$ cat src/rtl/floatmul_pipe.sv
// floatmul_pipe: 3-stage pipelined floating-point multiplier with
// round-to-nearest-even and flush-to-zero for subnormal inputs and results.
// Operand A and operand B arrive on two valid/ready streams. A pair is
// consumed only when both operands are present. Results leave in order on a
// valid/ready output stream.
//
// Optional build macro: FLOATMUL_PIPE_FLAGS_EN adds the o_flags port
// {invalid, overflow, underflow, inexact}, carried through the pipeline
// alongside the payload.
//
// Ports:
//   clk        clock, all logic on posedge
//   rst        synchronous reset, active low
//   busy       any pipeline stage holds a valid entry
//   a_valid    operand A valid        a_payload  operand A {sign,exp,frac}
//   a_ready    operand A accepted     (a_valid & a_ready)
//   b_valid    operand B valid        b_payload  operand B
//   b_ready    operand B accepted
//   o_valid    result valid           o_payload  result
//   o_ready    result consumer ready
//   o_flags    exception flags (FLOATMUL_PIPE_FLAGS_EN only)
module floatmul_pipe #(
  parameter int EXP_W = 8,
  parameter int MAN_W = 23
) (
  input  logic                   clk,
  input  logic                   rst,
  output logic                   busy,
  input  logic                   a_valid,
  input  logic [EXP_W+MAN_W:0]   a_payload,
  output logic                   a_ready,
  input  logic                   b_valid,
  input  logic [EXP_W+MAN_W:0]   b_payload,
  output logic                   b_ready,
  output logic                   o_valid,
  output logic [EXP_W+MAN_W:0]   o_payload,
  input  logic                   o_ready
`ifdef FLOATMUL_PIPE_FLAGS_EN
  ,
  output logic [3:0]             o_flags
`endif
);

  localparam int W  = 1 + EXP_W + MAN_W;
  localparam int PW = 2 * (MAN_W + 1);
  localparam int XW = EXP_W + 2;
  localparam logic [XW-1:0] BIAS    = XW'((1 << (EXP_W - 1)) - 1);
  localparam logic [XW-1:0] EXP_MAX = {2'b00, {EXP_W{1'b1}}};
  localparam logic [W-1:0]  QNAN    = {1'b0, {EXP_W{1'b1}}, 1'b1, {(MAN_W-1){1'b0}}};

  // Unpack operands
  logic             sa, sb;
  logic [EXP_W-1:0] ea, eb;
  logic [MAN_W-1:0] fa, fb;
  logic             a_nan, b_nan, a_inf, b_inf, a_zero, b_zero;

  assign sa = a_payload[W-1];
  assign sb = b_payload[W-1];
  assign ea = a_payload[W-2:MAN_W];
  assign eb = b_payload[W-2:MAN_W];
  assign fa = a_payload[MAN_W-1:0];
  assign fb = b_payload[MAN_W-1:0];

  assign a_nan  = (&ea) & (|fa);
  assign b_nan  = (&eb) & (|fb);
  assign a_inf  = (&ea) & ~(|fa);
  assign b_inf  = (&eb) & ~(|fb);
  assign a_zero = ~(|ea);
  assign b_zero = ~(|eb);

  // Pipeline registers
  logic             s1_v_q, s2_v_q, s3_v_q;
  logic             s1_sign_q, s2_sign_q;
  logic [XW-1:0]    s1_exp_q, s2_exp_q;
  logic [PW-1:0]    s1_prod_q;
  logic             s1_spec_q, s2_spec_q;
  logic [W-1:0]     s1_spec_res_q, s2_spec_res_q;
  logic [MAN_W-1:0] s2_frac_q;
  logic             s2_guard_q, s2_sticky_q;
  logic [W-1:0]     s3_res_q;
`ifdef FLOATMUL_PIPE_FLAGS_EN
  logic             s1_inv_q, s2_inv_q, s1_inv_d;
  logic [3:0]       s3_flags_q, s3_flags_d;
`endif

  // Handshake: a stage may load when it is empty or its contents move on
  logic s1_free, s2_free, s3_free, accept;

  assign s3_free = ~s3_v_q | o_ready;
  assign s2_free = ~s2_v_q | s3_free;
  assign s1_free = ~s1_v_q | s2_free;
  assign accept  = a_valid & b_valid & s1_free;
  assign a_ready = b_valid & s1_free;
  assign b_ready = a_valid & s1_free;

  // S1: special-case detection and mantissa product
  logic          s1_sign_d, s1_spec_d;
  logic [W-1:0]  s1_spec_res_d;
  logic [XW-1:0] s1_exp_d;
  logic [PW-1:0] s1_prod_d;

  assign s1_sign_d = sa ^ sb;
  assign s1_exp_d  = {2'b00, ea} + {2'b00, eb} - BIAS;
  assign s1_prod_d = PW'({1'b1, fa}) * PW'({1'b1, fb});

  always_comb begin
    s1_spec_d     = 1'b1;
    s1_spec_res_d = QNAN;
`ifdef FLOATMUL_PIPE_FLAGS_EN
    s1_inv_d      = 1'b0;
`endif
    if (a_nan || b_nan || (a_inf && b_zero) || (b_inf && a_zero)) begin
`ifdef FLOATMUL_PIPE_FLAGS_EN
      s1_inv_d = 1'b1;
`endif
    end else if (a_inf || b_inf) begin
      s1_spec_res_d = {s1_sign_d, {EXP_W{1'b1}}, {MAN_W{1'b0}}};
    end else if (a_zero || b_zero) begin
      s1_spec_res_d = {s1_sign_d, {(W-1){1'b0}}};
    end else begin
      s1_spec_d = 1'b0;
    end
  end

  // S2: normalise so the leading one sits just above the fraction field;
  // the bit shifted out on a top-bit product folds into sticky.
  logic [MAN_W-1:0] s2_frac_d;
  logic             s2_guard_d, s2_sticky_d;
  logic [XW-1:0]    s2_exp_d;

  always_comb begin
    if (s1_prod_q[PW-1]) begin
      s2_frac_d   = s1_prod_q[PW-2 -: MAN_W];
      s2_guard_d  = s1_prod_q[PW-2-MAN_W];
      s2_sticky_d = |s1_prod_q[PW-3-MAN_W:0];
      s2_exp_d    = s1_exp_q + {{(XW-1){1'b0}}, 1'b1};
    end else begin
      s2_frac_d   = s1_prod_q[PW-3 -: MAN_W];
      s2_guard_d  = s1_prod_q[PW-3-MAN_W];
      s2_sticky_d = |s1_prod_q[PW-4-MAN_W:0];
      s2_exp_d    = s1_exp_q;
    end
  end

  // S3: round to nearest even, range check, pack
  logic           round_up, ovf, unf;
  logic [MAN_W:0] mant_r;
  logic [XW-1:0]  exp_f;
  logic [W-1:0]   s3_res_d;

  assign round_up = s2_guard_q & (s2_frac_q[0] | s2_sticky_q);
  assign mant_r   = {1'b0, s2_frac_q} + {{MAN_W{1'b0}}, round_up};
  // A rounding carry leaves the fraction at zero, only the exponent moves
  assign exp_f    = s2_exp_q + {{(XW-1){1'b0}}, mant_r[MAN_W]};
  assign ovf      = ~exp_f[XW-1] & (exp_f >= EXP_MAX);
  assign unf      = exp_f[XW-1] | (exp_f == '0);

  always_comb begin
    if (s2_spec_q)
      s3_res_d = s2_spec_res_q;
    else if (ovf)
      s3_res_d = {s2_sign_q, {EXP_W{1'b1}}, {MAN_W{1'b0}}};
    else if (unf)
      s3_res_d = {s2_sign_q, {(W-1){1'b0}}};
    else
      s3_res_d = {s2_sign_q, exp_f[EXP_W-1:0], mant_r[MAN_W-1:0]};
  end

`ifdef FLOATMUL_PIPE_FLAGS_EN
  always_comb begin
    if (s2_spec_q)
      s3_flags_d = {s2_inv_q, 3'b000};
    else
      s3_flags_d = {1'b0, ovf, unf, s2_guard_q | s2_sticky_q | ovf | unf};
  end
`endif

  always_ff @(posedge clk) begin
    if (!rst) begin
      s1_v_q     <= 1'b0;
      s2_v_q     <= 1'b0;
      s3_v_q     <= 1'b0;
      s3_res_q   <= '0;
`ifdef FLOATMUL_PIPE_FLAGS_EN
      s3_flags_q <= 4'b0;
`endif
    end else begin
      if (s1_free) begin
        s1_v_q <= accept;
        if (accept) begin
          s1_sign_q     <= s1_sign_d;
          s1_exp_q      <= s1_exp_d;
          s1_prod_q     <= s1_prod_d;
          s1_spec_q     <= s1_spec_d;
          s1_spec_res_q <= s1_spec_res_d;
`ifdef FLOATMUL_PIPE_FLAGS_EN
          s1_inv_q      <= s1_inv_d;
`endif
        end
      end
      if (s2_free) begin
        s2_v_q <= s1_v_q;
        if (s1_v_q) begin
          s2_sign_q     <= s1_sign_q;
          s2_exp_q      <= s2_exp_d;
          s2_frac_q     <= s2_frac_d;
          s2_guard_q    <= s2_guard_d;
          s2_sticky_q   <= s2_sticky_d;
          s2_spec_q     <= s1_spec_q;
          s2_spec_res_q <= s1_spec_res_q;
`ifdef FLOATMUL_PIPE_FLAGS_EN
          s2_inv_q      <= s1_inv_q;
`endif
        end
      end
      if (s3_free) begin
        s3_v_q <= s2_v_q;
        if (s2_v_q) begin
          s3_res_q   <= s3_res_d;
`ifdef FLOATMUL_PIPE_FLAGS_EN
          s3_flags_q <= s3_flags_d;
`endif
        end
      end
    end
  end

  assign o_valid   = s3_v_q;
  assign o_payload = s3_res_q;
  assign busy      = s1_v_q | s2_v_q | s3_v_q;
`ifdef FLOATMUL_PIPE_FLAGS_EN
  assign o_flags   = s3_flags_q;
`endif

endmodule

$ cat config.mk
export PLATFORM = ihp-sg13g2
export DESIGN_NAME = floatmul_pipe
export DESIGN_NICKNAME = d
export VERILOG_FILES = /design/src/rtl/floatmul_pipe.sv
export SDC_FILE = /design/constraint.sdc
export NUM_CORES = 2
export LEC_CHECK = 0
export CAP_MARGIN = 40
export CORE_MARGIN = 20
export CORE_UTILIZATION = 55
export DETAILED_ROUTE_END_ITERATION = 16
export DONT_BUFFER_PORTS = 1
export PLACE_DENSITY = 0.7
export SYNTH_ARGS = -nofsm -noshare
export SYNTH_HDL_FRONTEND = slang
export SYNTH_SLANG_ARGS = --single-unit
$ cat constraint.sdc
create_clock -name clk -period 5.5 [get_ports clk]
set_input_delay 0.825 -clock clk [delete_from_list [all_inputs] [get_ports clk]]
set_output_delay 0.825 -clock clk [all_outputs]
set_load 0.1 [all_outputs]
* Word level (Yosys, flattened, before mapping)
Cells that the tools add are included.
** Word-level totals
- Register bits after elaboration :: 196
- Bits of input ports :: 69
- Output and inout bits :: 36
- Word-level logic and storage cells :: 80
** Cells by class
- Add/subtract/negate cells :: 5
- $mul :: 1
- $lt $le $gt $ge :: 1
- Multiplexer cells :: 10
- Bitwise logic cells :: 26
- Reduce and logical (&&, ||, !) cells :: 20
** Operators with widths (count)
- $mux 32 :: 3
- $reduce_or 23->1 :: 3
- $mux 31 :: 2
- $mul 24x24->48 :: 1
- $add 23x1->24 :: 1
- $mux 23 :: 1
- $reduce_or 22->1 :: 1
- $reduce_and 8->1 :: 2
- $reduce_or 8->1 :: 2
- $add 10x1->10 :: 1
- $add 10x1->10 const B :: 1
- $and 1x1->1 :: 10
- $ge 10x8->1 const B :: 1
- $logic_not 10->1 :: 1
- $mux 10 :: 1
- $sub 9x7->10 const B :: 1
- $add 8x8->9 :: 1
- $not 1->1 :: 8
- $or 1x1->1 :: 7
- $reduce_and 3->1 :: 2
- $logic_or 1x1->1 :: 5
- $mux 1 :: 3
- $logic_and 1x1->1 :: 2
- $reduce_and 2->1 :: 1
- other kinds (2) :: 2

* Longest topological paths before layout
- Word-level depth :: 9
- Mapped depth :: 38
- Depth with buffers taken out :: 26

* Worst setup path after synthesis
Ideal clock, no wire load.
- Path kind :: input -> register
- Start point :: input port a_payload[7]
- End point :: register s1_prod_q[44]
- Setup time :: 0.126 ns
- Arrival :: 4.618 ns
- Required time :: 5.374 ns
- Path slack :: 0.756 ns
- Stages :: 34
- Buffers on the path :: 8
- Cell sequence :: buf_4 nand2_1 o21ai_1 xor2_1 xnor2_1 nand3_1 buf_1 and4_1 buf_1 nor4_1 mux2_1 o21ai_1 buf_1 a21o_1 buf_1 mux2_1 a21o_1 a21o_1 a21oi_1 nor4_2 a221oi_1 buf_4 nor3_2 o21ai_1 a21o_1 buf_4 a21o_1 buf_8 a21oi_2 o21ai_1 a221oi_1 nor2_1 mux2_1 o21ai_1
** On the way
- Cells in the longest elaborated chain, start to end :: 1
** Ends and longest elaborated chain
- start, declared :: RTL line 30 : input logic [EXP_W+MAN_W:0] a_payload,
- $mul 24x24->48 :: RTL line 104 : assign s1_prod_d = PW'({1'b1, fa}) * PW'({1'b1, fb});
- end signal, assigned :: RTL line 193 : s1_prod_q <= s1_prod_d;
- end, declared :: RTL line 75 : logic [PW-1:0] s1_prod_q;
No other way between the ends.
A chain may end at the register's enable or synchronous reset.

* Worst setup path in the final report
- Start point :: input port b_payload[6]
- End point :: register s1_prod_q[47]
** On the way
- Cells in the longest elaborated chain, start to end :: 1
** Ends and longest elaborated chain
- start, declared :: RTL line 33 : input logic [EXP_W+MAN_W:0] b_payload,
- $mul 24x24->48 :: RTL line 104
No other way between the ends.

==> Flow_metrics.wiki <==
{| class="wikitable"
! Metric !! Value
|-
| Number of routed nets with antenna violations || 0
|-
| CP Data Arrival Time || 5.17 ns
|-
| Yosys reg bits || 138
|-
| Failing checks || fanout limit
|-
| Period minus WS final || 5.01 ns
|-
| Width of the chip || approximately 390 um
|-
| CTS Root Buffer Type || sg13g2_buf_16
|-
| Number of unique standard cell types used by synthesis || 36
|-
| Register area share after synthesis || 10.2%
|-
| Data required time at the worst endpoint || 5.66 ns
|-
| Launch instance of the worst min-delay path || s1_prod_q[5]
|-
| Status || finished with violations
|-
| Worst-case headroom to the max-slew limit || 64.9%
|-
| Total via count in the routed design || 37500
|-
| Top achievable clock speed || 200 MHz
|-
| Dominant synthesized flop cell || sg13g2_dfrbpq_1
|-
| Number of sinks handled by clock tree synthesis || approximately 140
|-
| Drt wl/cell || ~26 um
|-
| Final Skew || ~0.0074 ns
|-
| Final TNS setup || 0 ns
|-
| Diode insertion count for antenna repair || 0
|-
| HPWL after detailed placement || 107000 um
|-
| Synthesized netlist cell count || around 6000
|-
| Most used cells in the layout excluding fill and tap cells || 941 x sg13g2_nand2_1, 761 x sg13g2_xnor2_1, 645 x sg13g2_o21ai_1
|-
| Wire length of the first global-routing pass || 223000 um
|-
| Area growth, synth to finish || -3.81%
|-
| Area of the core region || 119000 um2
|-
| Critical register-to-register path startpoint || s2_guard_q
|-
| Pins over their fanout limit || 1
|-
| Hold violation total from the final report || 0
|-
| Average via count per standard cell || 6.65
|-
| Fraction of layout instances using a drive strength above 1 || 1.30%
|-
| Std-Cell Rows || 91
|-
| Most Used Layer, Global Route || Metal2
|-
| Final Wtd Congestion || around 0.50
|-
| Count of input and output buffers || 0
|-
| Pin count of the biggest net entering global routing || 100
|-
| Starting DRC count in detailed routing || 2173
|-
| Vias in the first global route || ~35000
|-
| Min-delay worst type || flop to flop
|-
| DP Worst Slack || slightly above 0.06 ns
|-
| Maximum fanout count along the critical path || 54
|-
| TritonCTS clock tree || built
|-
| Post-route DRC || 0
|-
| # Taps || 0
|-
| Yosys Warn Count || 1
|-
| Number of optimization iterations in the first detailed-route pass || 5
|-
| Maximum Capacitance Violations || 0
|-
| Post-CTS clock slew at the launch and capture registers of the worst setup and hold paths || 0.02 ns
|-
| Number of nets in the final layout || 5696
|-
| Number of placed I/O pins || roughly 110
|-
| Critical path startpoint || b_payload[6]
|-
| Slowest Stage Delay on Critical Path || 0.31 ns
|-
| Post-Route WL || 145000 um
|-
| Global-route Metal3 utilization || between 20% and 30%
|-
| Later-pin clock latency in the skew report || 0.29 ns
|-
| CTS H-Tree Depth || 5
|-
| Slew Limit Fails || 0
|-
| Setup Crit Path Kind || input port to flop
|-
| Vertical die dimension || slightly below 400 um
|-
| Most common library cell in the layout ignoring fill and taps || sg13g2_nand2_1
|-
| Actual transition at the worst max-transition pin || 0.881 ns
|-
| Portion of the clock cycle consumed by the worst path in the final layout || 91.1%
|-
| Initial antenna violation count || 0
|-
| Filler Cell Count || around 7200
|-
| Placement Cell Area || 61300 um2
|-
| Total Die Area || about 150000 um2
|-
| Clock tree buffer depth || 3
|-
| Clock buffer count from CTS || 49
|-
| Worst path slowest cell || sg13g2_a221oi_1
|-
| Cell area after layout || about 64000 um2
|-
| RSZ-0062 raised after global routing || no
|-
| Post-synthesis average cell area || 11.1 um2
|-
| Total congestion overflow || 0
|-
| Initial core utilization || 55.5%
|-
| Final number of setup-violating endpoints || 0
|-
| Synthesized area || between 60000 and 70000 um2
|-
| GRT Resource Usage Total || 12.1%
|-
| Metal4 demand-to-capacity share in global routing || less than 1%
|-
| Worst setup SP type || input port
|-
| Metal2 demand-to-capacity share in global routing || ~27%
|-
| Minimum setup slack in the final design || 0.490 ns
|-
| Hold Buf Count CTS || 0
|-
| CP endpoint kind || flop
|}
==> area by class of cell <==
class | count | area [um2] | share of cell area [%]
Multi-Input combinational cell | 5038 | 51900 | 81.6
Tie cell | 138 | 1000 | 1.57
Sequential cell | 138 | 6760 | 10.6
Clock buffer | 49 | 2220 | 3.49
Timing Repair Buffer | 102 | 797 | 1.25
Clock inverter | 10 | 54.4 | 0.0856
Inverter | 160 | 873 | 1.37
==> cells in the mapped netlist, drive strengths merged, types with 45 or more instances <==
library cell  count  share of area (%)
nor2            408                4.5
mux2             76                2.1
a21o            144                2.8
buf             646                 10
and2            203                2.8
nand3           139                1.9
a221oi           88                1.9
xor2            266                5.8
a21oi           379                5.2
nor3             91                1.3
nand2b          147                2.0
nand4           117                1.9
o21ai           645                8.8
xnor2           761                 17
nand2           945                 10
and3             45               0.86
inv             160                1.3
a22oi           206                3.4
nor2b           119                1.6
or2             119                1.6
dfrbpq          138                 10
==> routing by layer <==
metal / share of wire [%] / wire [um] / up-vias
Metal2: 46 / 66200 / 17000
Metal3: 48 / 70200 / 1312
Metal4: 5.9 / 8480 / 19
Metal1: - / - / 19200
Metal5: 0.057 / 82 / -
==> registers in the layout, indices dropped and copies added, names as in the netlist <==
register,flops
s2_sticky_q,1
s2_spec_q,1
s2_spec_res_q,3
s2_frac_q,23
s2_sign_q,1
s1_exp_q,10
s1_prod_q,48
s1_spec_q,1
s2_guard_q,1
s1_sign_q,1
s2_exp_q,10
s1_v_q,1
s1_spec_res_q,3
o_valid,1
o_payload,32
s2_v_q,1
==> metrics by stage <==
stage               hold WS [ns]  util (%)  cells
global route               0.299      53.4   5635
global placement           0.272      51.4   5573
CTS                        0.282      53.3   5632
finish                     0.279      53.4   5635
floorplan                  0.261         -   6120
detailed placement         0.277      51.4   5573
==> timing repair <==
action / in CTS / in global routing
setup endpoints to repair: 0 / 8
resized for setup: 0 / 4
setup buffers: 0 / 3
==> critical path, delay by kind of cell <==
| family | cells | cell delay, ns |
|---|---|---|
| and+or+nand+nor | 7 | 0.94 |
| xor gates and xnor gates | 7 | 1.18 |
| buffers and inverters | 3 | 0.46 |
| AOI/OAI and AO/OA | 11 | 1.74 |
==> worst paths after layout <==
check,endpoint,slack (ns),depth (start not counted)
worst max-delay path,s1_prod_q[47],0.49,28
worst min register to register,s1_prod_q[5],0.28,2
worst max register to register,o_payload[13],1.38,24
worst min-delay path,s1_prod_q[5],0.28,2
==> kinds of logic (layout without fill, tap and decap cells) <==
| group | count (synthesis) | count (layout) | synth area share, % |
|---|---|---|---|
| compound gates | 1462 | 1462 | 22.2 |
| flops | 138 | 138 | 10.2 |
| other cells | 1 | 138 | 0.0110 |
| xor+xnor | 1027 | 1027 | 22.5 |
| mux | 76 | 76 | 2.09 |
| buf+inv | 806 | 321 | 11.3 |
| simple gates | 2473 | 2473 | 31.6 |
Power is left out: the tool's default activity adds up to more than one toggle a clock period on the data nets, which glitch-free logic cannot reach.
